### config.mk
export PLATFORM = asap7
export DESIGN_NAME = sync_dff_pipe
export DESIGN_NICKNAME = d
export VERILOG_FILES = /design/src/rtl/sync_pipe_pkg.sv /design/src/rtl/dff_en_srst.sv /design/src/rtl/sync_dff_pipe.sv
export SDC_FILE = /design/constraint.sdc
export NUM_CORES = 1
export LEC_CHECK = 0
export BUFFER_PORTS_ARGS = -buffer_cell BUFx2_ASAP7_75t_R
export CORE_UTILIZATION = 38
export CORNER = BC
export DETAILED_ROUTE_END_ITERATION = 8
export PLACE_DENSITY_LB_ADDON = 0.08
export SYNTH_ARGS = -nofsm -noshare
export SYNTH_HDL_FRONTEND = slang
export SYNTH_SLANG_ARGS = --single-unit
export TNS_END_PERCENT = 100
### constraint.sdc
# times in ps, capacitances in fF
create_clock -name clk -period 250 [get_ports clk]
set_input_delay 12.5 -clock clk [delete_from_list [all_inputs] [get_ports clk]]
set_output_delay 12.5 -clock clk [all_outputs]
set_load 10 [all_outputs]
### src/rtl/sync_pipe_pkg.sv
// Shared definitions for the sync_dff_pipe family: occupancy-counter sizing
// and the default reset value for data stages.
package sync_pipe_pkg;

   localparam int DEFAULT_RST_VAL = 0;

   // Width needed to count 0..depth; never narrower than one bit.
   function automatic int occ_width(input int depth);
      int w;
      w = $clog2(depth + 1);
      return (w < 1) ? 1 : w;
   endfunction

endpackage

### src/rtl/dff_en_srst.sv
// WIDTH-bit register with clock enable and synchronous reset to RST_VAL.
// Reset dominates enable.
module dff_en_srst #(
   parameter int               WIDTH   = 8,
   parameter logic [WIDTH-1:0] RST_VAL = '0
) (
   input  logic             clk,
   input  logic             srst,
   input  logic             en,
   input  logic [WIDTH-1:0] d,
   output logic [WIDTH-1:0] q
);

   logic [WIDTH-1:0] q_reg;

   always_ff @(posedge clk) begin
      if (srst) begin
         q_reg <= RST_VAL;
      end else if (en) begin
         q_reg <= d;
      end
   end

   assign q = q_reg;

endmodule

### src/rtl/sync_dff_pipe.sv
// WIDTH x DEPTH register pipeline with per-stage valid bits, stall, flush and
// a registered occupancy count. DEPTH=1 is a plain enabled D flip-flop.
module sync_dff_pipe
   import sync_pipe_pkg::*;
#(
   parameter int               WIDTH   = 8,
   parameter int               DEPTH   = 4,
   parameter logic [WIDTH-1:0] RST_VAL = WIDTH'(DEFAULT_RST_VAL)
) (
   input  logic                          clk,
   input  logic                          rst,
   input  logic                          en,
   input  logic                          flush,
   input  logic [WIDTH-1:0]              d,
   input  logic                          d_valid,
   output logic [WIDTH-1:0]              q,
   output logic                          q_valid,
   output logic [occ_width(DEPTH)-1:0]   occ,
   output logic                          busy
);

   localparam int OW = occ_width(DEPTH);

   logic [WIDTH-1:0] data_q [DEPTH];
   logic             v_q    [DEPTH];
   logic             data_en;
   logic             v_srst;
   logic [OW-1:0]    occ_reg;
   logic [OW-1:0]    occ_next;
   logic             busy_reg;
   logic             busy_next;

   // Flush clears only the valid bits; data registers keep their contents.
   assign data_en = en & ~flush;
   assign v_srst  = rst | flush;

   generate
      for (genvar gi = 0; gi < DEPTH; gi++) begin : g_stage
         logic [WIDTH-1:0] data_in;
         logic             v_in;

         if (gi == 0) begin : g_head
            assign data_in = d;
            assign v_in    = d_valid;
         end else begin : g_body
            assign data_in = data_q[gi-1];
            assign v_in    = v_q[gi-1];
         end

         dff_en_srst #(
            .WIDTH   (WIDTH),
            .RST_VAL (RST_VAL)
         ) u_data (
            .clk  (clk),
            .srst (rst),
            .en   (data_en),
            .d    (data_in),
            .q    (data_q[gi])
         );

         dff_en_srst #(
            .WIDTH   (1),
            .RST_VAL (1'b0)
         ) u_valid (
            .clk  (clk),
            .srst (v_srst),
            .en   (en),
            .d    (v_in),
            .q    (v_q[gi])
         );
      end
   endgenerate

   // One sample enters and one leaves per enabled edge, so occ moves by at most one.
   always_comb begin
      occ_next = occ_reg;
      case ({d_valid, v_q[DEPTH-1]})
         2'b10:   occ_next = occ_reg + OW'(1);
         2'b01:   occ_next = occ_reg - OW'(1);
         default: occ_next = occ_reg;
      endcase
      busy_next = (occ_next != '0);
   end

   always_ff @(posedge clk) begin
      if (rst || flush) begin
         occ_reg  <= '0;
         busy_reg <= 1'b0;
      end else if (en) begin
         occ_reg  <= occ_next;
         busy_reg <= busy_next;
      end
   end

   assign q       = data_q[DEPTH-1];
   assign q_valid = v_q[DEPTH-1];
   assign occ     = occ_reg;
   assign busy    = busy_reg;

endmodule

==> Word level (Yosys, flattened, before mapping) <==
Index checks and enable logic that the tools add are counted.
{ "totals": {"reg_bits": 40, "in_bits": 13, "output_inout_bits": 13, "word_cells": 20} }
{ "op_classes": {"addsub": 2, "eq_ne": 2, "muxes": 1, "bitwise": 3, "reduce_logical": 2} }
{ "ops": {"columns": ["cell", "n"], "rows": [
  ["$pmux 3 s2", 1],
  ["$add 3x1->3 const B", 1],
  ["$reduce_bool 3->1", 1],
  ["$sub 3x1->3 const B", 1],
  ["$eq 2x1->1 const B", 1],
  ["$eq 2x2->1 const B", 1],
  ["$and 1x1->1", 1],
  ["$logic_or 1x1->1", 1],
  ["$not 1->1", 1],
  ["$or 1x1->1", 1]
]} }

==> Depth between registers and ports, before layout <==
Gate-level depths: netlist (run 1).
{ "depth": {"word_depth": 3, "mapped_depth": 7} }

==> Cells and area by module <==
A second synthesis (run 1) with hierarchy kept.
{ "hier_totals": {"hier_cells": 223, "hier_area_um2": 28.300} }
{ "modules_own_cells": {"columns": ["mod", "n_inst", "cells_per_inst", "area_per_inst_um2", "seq_area_each_um2"], "rows": [
  ["dff_en_srst (g_stage[0].u_data ...)", 4, 42, 5.409, 2.333],
  ["sync_dff_pipe", 1, 35, 4.155, 1.166],
  ["dff_en_srst (g_stage[0].u_valid ...)", 4, 5, 0.627, 0.292]
]} }

==> Least setup slack after synthesis (run 1) <==
OpenSTA, ideal clock, no wires.
{ "synth_path": {"path_type": "register to register", "start": "register g_stage[3].u_valid.q_reg", "end": "register busy_reg, in the netlist busy", "arrival_time_ps": 185.3, "t_required_ps": 235.0, "path_slack_ps": 49.7, "path_stages_with_launch": 8, "synth_period_minus_slack_ps": 200.3, "cell_sequence": "DFFHQNx1 BUFx2 OR2x2 FAx1 NOR3x1 NAND2x1 AND3x1 OA21x2"} }
{ "synth_via": {"elab_chain_cells": 3, "word_cells_on_any_way": 4, "cone_classes": "2 x eq/ne; 1 x mux; 1 x reduce/logical"} }
{ "synth_lines": {"columns": ["element", "line_no", "source"], "rows": [
  ["from (decl)", "dff_en_srst.sv:14", "logic [WIDTH-1:0] q_reg;"],
  ["from (signal assigned)", "dff_en_srst.sv:18", "q_reg <= RST_VAL;"],
  ["from (signal assigned)", "dff_en_srst.sv:20", "q_reg <= d;"],
  ["$eq 2x1->1 or $eq 2x2->1 (tied branches)", "sync_dff_pipe.sv:77", "case ({d_valid, v_q[DEPTH-1]})"],
  ["$pmux 3 s2 (*)", "sync_dff_pipe.sv:77", null],
  ["$reduce_bool 3->1 (*)", "sync_dff_pipe.sv:82", "busy_next = (occ_next != '0);"],
  ["to (signal assigned)", "sync_dff_pipe.sv:91", "busy_reg <= busy_next;"],
  ["to (decl)", "sync_dff_pipe.sv:30", "logic busy_reg;"]
]} }
Every way passes the cells marked *; elsewhere a longest branch is shown, timed or not.
A chain may end at the register's enable or synchronous reset.

==> Final worst setup path (run 1) <==
Same ends and word-level chain as after synthesis.

==> metrics, run 1 <==
final hold vios=0; Clock Tree Root=BUFx2; Gate Count Post-Synth=186; share of cells above drive strength 1=0.4058; Starting Density=0.3970; Post-CTS Resized=0; H-tree depth=2; # hold bufs at CTS=1; peak supply drop=between 3000 and 4000 uV; Crit path required time=281 ps; share of synthesized registers carrying an async set or reset=0; Slew headroom=0.6262; Setup crit start kind=register; GRT Util Overall=0.05034; Clk pin slew, worst setup/hold paths=~28 ps; hold path cells=3; Max Clk Rate=about 5300 MHz; Top-Level Pins=26; # rows=29; pin count of the biggest net entering global routing=33; Worst Tran Pin Value=119.6 ps; M4 wire len=about 32 um; cell chain of the critical path=OR2x2 -> FAx1 -> NOR3x1 -> NAND2x1 -> AND3x1 -> OA21x2; Post-CTS Setup Inserts=0; CTS buffer count=5; Crit path largest cell delay=just over 50 ps; DR WL/cell=roughly 1.5 um; Detail Placement HPWL=~280 um; Worst path slowest cell=FAx1; Crit path max-delay family=simple AND/OR/NAND/NOR gates; Clk Latency, worst-skew pair=between 30 and 40 ps; CP Class=register to register; ranking of synthesized cells by area=DFFHQNx1 46%, OA211x2 17%, NAND2x1 8.0%; Hold Path Class=input pin to register; GP Congestion=0.5121; Largest register FFs=32; LEAKAGE=17.11 nW; vias in the first global route=roughly 1400; M3 wire length=166 um; Area Growth Syn to Fin=11.23%; Avg Inst Size Synth=0.1354 um^2; Placed Area=27.26 um^2; clock sink count=40; crit-path max FO=3; Seq/Total Area, Yosys=0.4632; Power Density=between 15000 and 20000 nW/um^2; post-layout minimum cycle time=around 190 ps; RSZ-0062 raised after global routing=no; die height=approximately 10 um; most common cell in the netlist=DFFHQNx1; first-pass GRT wire length=648 um; finished layout cell area=around 28 um^2; vias per cell=5.819; ANT cells=0; Final Max Slew Viols=0; DRT M2 WL=around 180 um; PortBufs=25; CP Data Arrival Time=221 ps; CTS tree=built; Mapped Nets=200; r2r worst-path depth=6; prevailing post-synth register cell=DFFHQNx1; synth cell count leaders=40 x DFFHQNx1, 37 x OA211x2, 33 x INVx1, 23 x NAND2x1, 11 x AO21x1; Iter 0 DRT Violations=57; Core Box Area=between 60 and 70 um^2; cell count along the critical path=6; drc violations=0; Tcrit/Tclk final=0.7584; Synth area leader=DFFHQNx1; clock tree buffer depth=2; CP bufs+invs=0; Routed WL=between 300 and 400 um; Yosys warnings=1; Fin Clk Skew=~3.7 ps; routed vias=about 1500; Yosys cell types=24; synthesized flop and latch total=40; post-synth top area share=0.4632; Die X=roughly 10 um; Antenna Nets Post-Route=0; status=complete, no violations; DRT Pass-1 Iters=2; critical path capture point type=register; die area=102.8 um^2; final setup TNS=0 ps; total gr overflow=0; Max Cap Viol=0; nets=between 200 and 250; # setup viols final=0; Mapped Area=approximately 25 um^2
[cells by family after synthesis]
family | count (synthesis) | synth area share
flip-flops | 40 | 0.4632
XOR/XNOR | 5 | 0.03243
AO/OA/AOI/OAI | 50 | 0.2177
AND/OR/NAND/NOR | 42 | 0.1569
adder cells (fa/ha/maj) | 1 | 0.008107
buffers and inverters | 48 | 0.1216
[where the power goes]
group          switching [mW]  internal (mW)
clock network          0.0803         0.0485
logic                  0.0472         0.0367
registers             0.00635          0.257
[through the flow]
stage	hold WS (ps)	worst slack [ps]	total power [mW]	util	std cells
4_1_cts	1.776	60.88	0.4784	0.4416	265
3_3_place_gp	35.14	66.42	0.3553	0.4299	256
6_report	3.008	60.39	0.4759	0.4416	265
2_1_floorplan	23.58	49.66	0.3490	-	186
3_5_place_dp	35.16	59.83	0.3565	0.4299	256
5_1_grt	0.6083	54.78	0.4894	0.4416	265
[layout by cell type (no fill, tap or decap), drive strengths merged]
master,synthesis,final
NOR3,1,1
OA21,2,2
NAND2,24,24
OR3,9,9
XNOR2,5,5
FA,1,1
AND2,3,3
OR2,1,1
NOR2,1,1
OR4,1,1
AND3,1,1
DFFHQN,40,40
OA211,37,37
BUF,14,34
NAND3,1,1
INV,34,35
AO21,11,11
[cell type report]
type                       instances  area, um^2
clock buffer                       7      0.5978
clock inverter                     1     0.07290
fill                             335       35.41
inverter                          34       1.545
multi-input combinational         98       10.45
sequential                        40       11.66
tap                               58       1.691
timing repair buffer              27       1.983
[routing by layer]
layer	vias up	global-route usage	part of all wire
M1	646	-	-
M2	824	0.1177	0.46
M3	57	0.08359	0.43
M4	15	0.03041	0.082
M5	0	0.01733	0.031
M6	0	0	0
M7	-	0	0
[worst register-to-register path: stages (launching register included)]
cell	delay, ps
DFFHQNx1	41
OR2x2	20
FAx1	52
NOR3x1	24
NAND2x1	11
AND3x1	18
OA21x2	16
[worst paths after layout]
path	startpoint	end	slack (ps)
max	g_stage[3].u_valid.q$_SDFFE_PP0P_	busy$_SDFFE_PP0P_	60
min reg2reg	g_stage[1].u_data.q[6]$_SDFFE_PP0P_	g_stage[2].u_data.q[6]$_SDFFE_PP0P_	50
max reg2reg	g_stage[3].u_valid.q$_SDFFE_PP0P_	busy$_SDFFE_PP0P_	60
min	d[6]	g_stage[0].u_data.q[6]$_SDFFE_PP0P_	3
Power figures use the tool's default switching activity.
==> run 2: changes to the inputs <==
==> constraint.sdc (replaced) <==
# times in ps, capacitances in fF
create_clock -name clk -period 160 [get_ports clk]
set_input_delay 8 -clock clk [delete_from_list [all_inputs] [get_ports clk]]
set_output_delay 8 -clock clk [all_outputs]
set_load 10 [all_outputs]
==> run 2 against run 1 <==
Against the previous run:
- the run now ends with setup timing unresolved
- die area stayed put
- first-iteration DRC count fell by 12%
- flip-flop and latch count unchanged
- critical endpoint unchanged
- largest cell class unchanged
- largest power group unchanged
- highest routed layer unchanged
==> metrics, run 2 (synthesis results as in run 1) <==
GP Congestion=0.4956 (-3.2%); CP Data Arrival Time=213 ps (-8 ps); clock tree buffer depth=2 (unchanged); most common cell after layout, fill and taps aside=DFFHQNx1; vias per cell=5.768 (-0.87%); Worst path slowest cell=DFFHQNx1; Die X=10.14 um (unchanged); DRT M2 WL=175 um (-1.7%); Slew headroom=0.7571 (+0.1309); Tcrit/Tclk final=1.113 (+0.3543); DRT Pass-1 Iters=2 (unchanged); Crit path largest cell delay=43 ps (-9 ps); ANT cells=0 (unchanged); H-tree depth=2 (unchanged); clock sink count=40 (unchanged); Power Density=26520 nW/um^2 (+56%); status=finished with violations; Setup WS post-layout=-18.03 ps (-78.43 ps); highest-count cells in the layout ignoring fill and taps=40 x DFFHQNx1, 37 x OA211x2, 33 x BUFx2; DR WL/cell=1.442 um (-2.0%); peak supply drop=5958 uV (+93%); Area Growth Syn to Fin=15.57%; Setup crit start kind=register; Routed WL=398 um (+2.1%); final hold vios=0 (unchanged); placed cell count=261 (+2.0%); CP Class=register to register; final setup TNS=-31.23 ps (-31.23 ps); Crit path required time=195 ps (-87 ps); PortBufs=25 (unchanged); Fin Clk Skew=3.003 ps (-0.6718 ps); pin count of the biggest net entering global routing=33 (unchanged); Worst Tran Pin Value=77.73 ps (-41.88 ps); CTS buffer count=5 (unchanged); Core Box Area=63.42 um^2 (unchanged); CP bufs+invs=1 (+1); die height=10.14 um (unchanged); # rows=29 (unchanged); drc violations=0 (unchanged); Largest register FFs=32 (unchanged); # setup viols final=3 (+3); Crit path max-delay family=simple AND/OR/NAND/NOR gates; Top-Level Pins=26 (unchanged); vias in the first global route=1484 (+3.4%); post-layout utilization of the core=0.4589 (+0.01724); crit-path max FO=3 (unchanged); share of cells above drive strength 1=0.4404 (+0.03457); Clock Tree Root=BUFx2; Hold Path Class=input pin to register; cell chain of the critical path=OR2x2 -> FAx1 -> BUFx3 -> NOR3x1 -> NAND2x1 -> AND3x1 -> OA21x2; LEAKAGE=18.16 nW (+6.1%); nets=231 (+5.0%); Final Max Slew Viols=0 (unchanged); finished layout cell area=29.10 um^2 (+3.9%); Max Clk Rate=5617 MHz (+6.5%); critical path capture point type=register; Antenna Nets Post-Route=0 (unchanged); final non-filler cell total=276 (+4.2%); post-layout minimum cycle time=178.0 ps (-11.58 ps); total gr overflow=0 (unchanged); M4 wire len=31 um (-3.1%); first-pass GRT wire length=678 um (+4.6%); violated checks=setup timing; GRT Util Overall=0.05242 (+0.002075); Clk Latency, worst-skew pair=39 ps (about the same); Starting Density=0.3970 (unchanged); CTS tree=built; Clk pin slew, worst setup/hold paths=27 ps (about the same); M3 wire length=179 um (+7.8%); Max Cap Viol=0 (unchanged); die area=102.8 um^2 (unchanged); Placed Area=27.70 um^2 (+1.6%); Detail Placement HPWL=283.7 um (+1.4%); Iter 0 DRT Violations=50 (-12%); RSZ-0062 raised after global routing=yes; routed vias=1592 (+3.2%)
[run 2: per-layer routing]
metal / vias to the layer above / share of wire / GRT usage
M4: 14 / 0.078 / 0.02960
M6: 0 / 0 / 0
M7: - / 0 / 0
M5: 0 / 0.028 / 0.01817
M2: 844 / 0.44 / 0.1193
M1: 668 / - / -
M3: 66 / 0.45 / 0.09133
[run 2: what timing repair did]
item,4_1_cts,5_1_grt
cloned,0,0
setup endpoints to repair,3,5
gates resized for setup,1,3
setup buffers,4,1
pin swaps,6,2
endpoints found under the hold margin,2,0
hold buffers,3,0
[run 2: area by class of cell]
class	count	area [um^2]
inverters	34	1.560
clock inverters	1	0.07290
multi-input cells	98	10.45
flip-flops and latches	40	11.66
clock buffers	7	0.6707
well taps	58	1.691
fillers	331	34.32
repair buffers	38	2.989
[run 2: path summary, 6_finish.rpt]
check        slack [ps]  depth (start not counted)                                   to                           startpoint
max                 -18                          7                    busy$_SDFFE_PP0P_    g_stage[3].u_valid.q$_SDFFE_PP0P_
min                   4                          3                  occ[2]$_SDFFE_PP0P_                                  rst
max reg2reg         -18                          7                    busy$_SDFFE_PP0P_    g_stage[3].u_valid.q$_SDFFE_PP0P_
min reg2reg          49                          2  g_stage[1].u_data.q[4]$_SDFFE_PP0P_  g_stage[0].u_data.q[4]$_SDFFE_PP0P_
[run 2: power breakdown]
part           total [mW]  internal [mW]  switching, mW  leakage (nW)
combinational       0.141         0.0646         0.0762          11.1
sequential          0.411          0.401        0.00987          6.50
clock               0.220         0.0959          0.124         0.538
total               0.772          0.562          0.210          18.2
[run 2: worst min-delay path, cell delays in order]
cell and delay (ps):
BUFx2 11, NOR2x1 16, AND2x2 21
[run 2: through the flow]
| stage | setup slack, ps | power [mW] | hold WS (ps) |
|---|---|---|---|
| final | -18.03 | 0.7719 | 3.815 |
| after global routing | -24.45 | 0.7942 | 3.257 |
| after CTS | -15.37 | 0.7755 | 2.737 |
| after detailed placement | -28.88 | 0.5594 | 30.63 |
| after global placement | -19.72 | 0.5577 | 30.67 |
| after floorplan | -31.51 | 0.5454 | 19.08 |
==> run 3: changes to the inputs <==
--- a/config.mk
+++ b/config.mk
@@ -5,7 +5,7 @@
 export SDC_FILE = /design/constraint.sdc
 export NUM_CORES = 1
 export LEC_CHECK = 0
-export BUFFER_PORTS_ARGS = -buffer_cell BUFx2_ASAP7_75t_R
+export BUFFER_PORTS_ARGS = -buffer_cell BUFx4_ASAP7_75t_R
 export CORE_UTILIZATION = 38
 export CORNER = BC
 export DETAILED_ROUTE_END_ITERATION = 8
==> run 3 against run 2 <==
Against the previous run:
- the flow still finishes with violations (setup timing)
- non-clock buffer count is 5 lower
- die area stayed put
- clock power is 12% lower
- largest cell class unchanged
==> metrics, run 3 (synthesis results as in run 1) <==
status=finished with violations; violated checks=setup timing; peak supply drop=4274 uV (-28%); Net Sw Frac=0.2735 (+0.001292); Crit path largest cell delay=42 ps (about the same); GRT busiest layer=M2; Final Max Slew Viols=0 (unchanged); M4 track demand over resource=0.02758 (-0.002028); Crit Reg-Reg Startpoint=g_stage[3].u_valid.q$_SDFFE_PP0P_; Clk pin slew, worst setup/hold paths=26 ps (about the same); CTS tree=built; r2r setup slk=-18 ps (about the same); total gr overflow=0 (unchanged); crit-path max FO=3 (unchanged); vias in the first global route=1433 (-3.4%); Core Box Area=63.42 um^2 (unchanged); cell chain of the critical path=OR2x2 -> FAx1 -> BUFx3 -> NOR3x1 -> NAND2x1 -> AND3x1 -> OA21x2; clock sink count=40 (unchanged); clock tree buffer depth=2 (unchanged); Power Density=25590 nW/um^2 (-3.5%); final hold vios=0 (unchanged); Starting Density=0.3970 (unchanged); die area=102.8 um^2 (unchanged); Sequential Power Share=0.550 (+0.017); Clk Latency, worst-skew pair=38 ps (about the same); Area Growth Syn to Fin=16.04%; pin count of the biggest net entering global routing=33 (unchanged); critical path capture point type=register; Crit path required time=191 ps (-3 ps); PortBufs=25 (unchanged); GRT Util Overall=0.04914 (-0.003277); nets=226 (-2.2%); Detail Placement HPWL=277.1 um (-2.3%); DRT Pass-1 Iters=3 (+1); routed vias=1556 (-2.3%); first-pass GRT wire length=631 um (-6.9%); RSZ-0062 raised after global routing=yes; Antenna Nets Post-Route=0 (unchanged); internal power=543.2 uW (-3.3%); M4 wire len=34 um (+9.7%); vias per cell=5.742 (-0.46%); M2 Resource Use GR=0.1212 (+0.001886); CTS buffer count=5 (unchanged); Fin Hold WS=4.945 ps (+1.130 ps); drc violations=0 (unchanged); Comb power frac=0.193 (+0.011); highest-count cells in the layout ignoring fill and taps=40 x DFFHQNx1, 37 x OA211x2, 33 x INVx1; Slew headroom=0.7581 (+0.0009850); crit path from=g_stage[3].u_valid.q$_SDFFE_PP0P_; GP Congestion=0.5193 (+4.8%); CP bufs+invs=1 (unchanged); Worst Tran Pin Value=77.42 ps (-0.3149 ps); # rows=29 (unchanged); CP Data Arrival Time=210 ps (-3 ps); # setup viols final=2 (-1); Max Cap Viol=0 (unchanged); net switching power=204.5 uW (-2.7%); Top-Level Pins=26 (unchanged); M3 wire length=155 um (-13%); Setup WS post-layout=-18.22 ps (-0.1914 ps); Setup WS pre-CTS=-27.24 ps (+1.637 ps); share of cells above drive strength 1=0.4225 (-0.01783); Largest register FFs=32 (unchanged); Max Clk Rate=5611 MHz (-0.11%); post-layout minimum cycle time=178.2 ps (+0.1914 ps); Tcrit/Tclk final=1.114 (+0.001196); Die X=10.14 um (unchanged); ANT cells=0 (unchanged); Setup crit start kind=register; die height=10.14 um (unchanged); Worst path slowest cell=DFFHQNx1; DRT M2 WL=183 um (+4.6%); worst min-delay path startpoint=d[6]; Crit path max-delay family=simple AND/OR/NAND/NOR gates; CP Class=register to register; M3 Use GR=0.07678 (-0.01455); Fin Clk Skew=2.876 ps (-0.1277 ps); Routed WL=388 um (-2.5%); most common cell after layout, fill and taps aside=DFFHQNx1; DR WL/cell=1.432 um (-0.71%); Iter 0 DRT Violations=47 (-6.0%); Hold Path Class=input pin to register; H-tree depth=2 (unchanged); LEAKAGE=18.35 nW (+1.1%); clock network fraction of total power=0.258 (-0.027); Clock Tree Root=BUFx2
[run 3: cell types whose count changed in the layout (fill, tap and decap cells not counted), sizes merged]
| cell | delta |
|---|---|
| BUF | -4 |
| INV | -1 |
[run 3: cell type report]
type	count	area, um^2
Multi-Input combinational cell	98	10.45
Sequential cell	40	11.66
Timing Repair Buffer	33	3.237
Inverter	34	1.545
Tap cell	58	1.691
Clock buffer	8	0.6269
Fill cell	337	34.20
[run 3: worst paths after layout]
kind	cells past startpoint	endpoint
min	3	g_stage[0].u_data.q[6]$_SDFFE_PP0P_
max	7	busy$_SDFFE_PP0P_
min reg2reg	2	g_stage[2].u_data.q[7]$_SDFFE_PP0P_
max reg2reg	7	busy$_SDFFE_PP0P_
[run 3: stage by stage]
stage / setup TNS (ps) / total power, mW / utilization / std cells / cell area [um^2]
after global placement: -30.22 / 0.5654 / 0.4469 / 260 / 28.34
after global routing: -41.46 / 0.7688 / 0.4607 / 271 / 29.22
after CTS: -29.05 / 0.7522 / 0.4607 / 271 / 29.22
final: -28.12 / 0.7477 / 0.4607 / 271 / 29.22
after floorplan: -54.57 / 0.5454 / - / 186 / 25.19
after detailed placement: -40.78 / 0.5667 / 0.4469 / 260 / 28.34
[run 3: worst min-delay path: cells and delay by family]
kind	cells	cell delay, ps
buffers and inverters	2	27
AO/OA/AOI/OAI	1	21
[run 3: layer usage]
metal | share of wire | vias to the layer above
M1 | - | 659
M2 | 0.47 | 829
M3 | 0.40 | 53
M4 | 0.088 | 15
M5 | 0.036 | 0
M6 | 0 | 0
M7 | 0 | -
[run 3: timing repair]
action,CTS,global route
setup buffers,2,0
resized for setup,0,0
endpoints found under the setup margin,2,2
pin swaps,6,2
hold buffers,1,0
gates cloned,0,0
hold endpoints to repair,1,0
[run 3: power groups by stage]
stage	combinational [mW]	clock (mW)	sequential, mW
2_1_floorplan	0.121	0	0.425
3_3_place_gp	0.140	0	0.426
3_5_place_dp	0.141	0	0.426
4_1_cts	0.145	0.196	0.411
5_1_grt	0.150	0.207	0.412
6_report	0.144	0.193	0.411
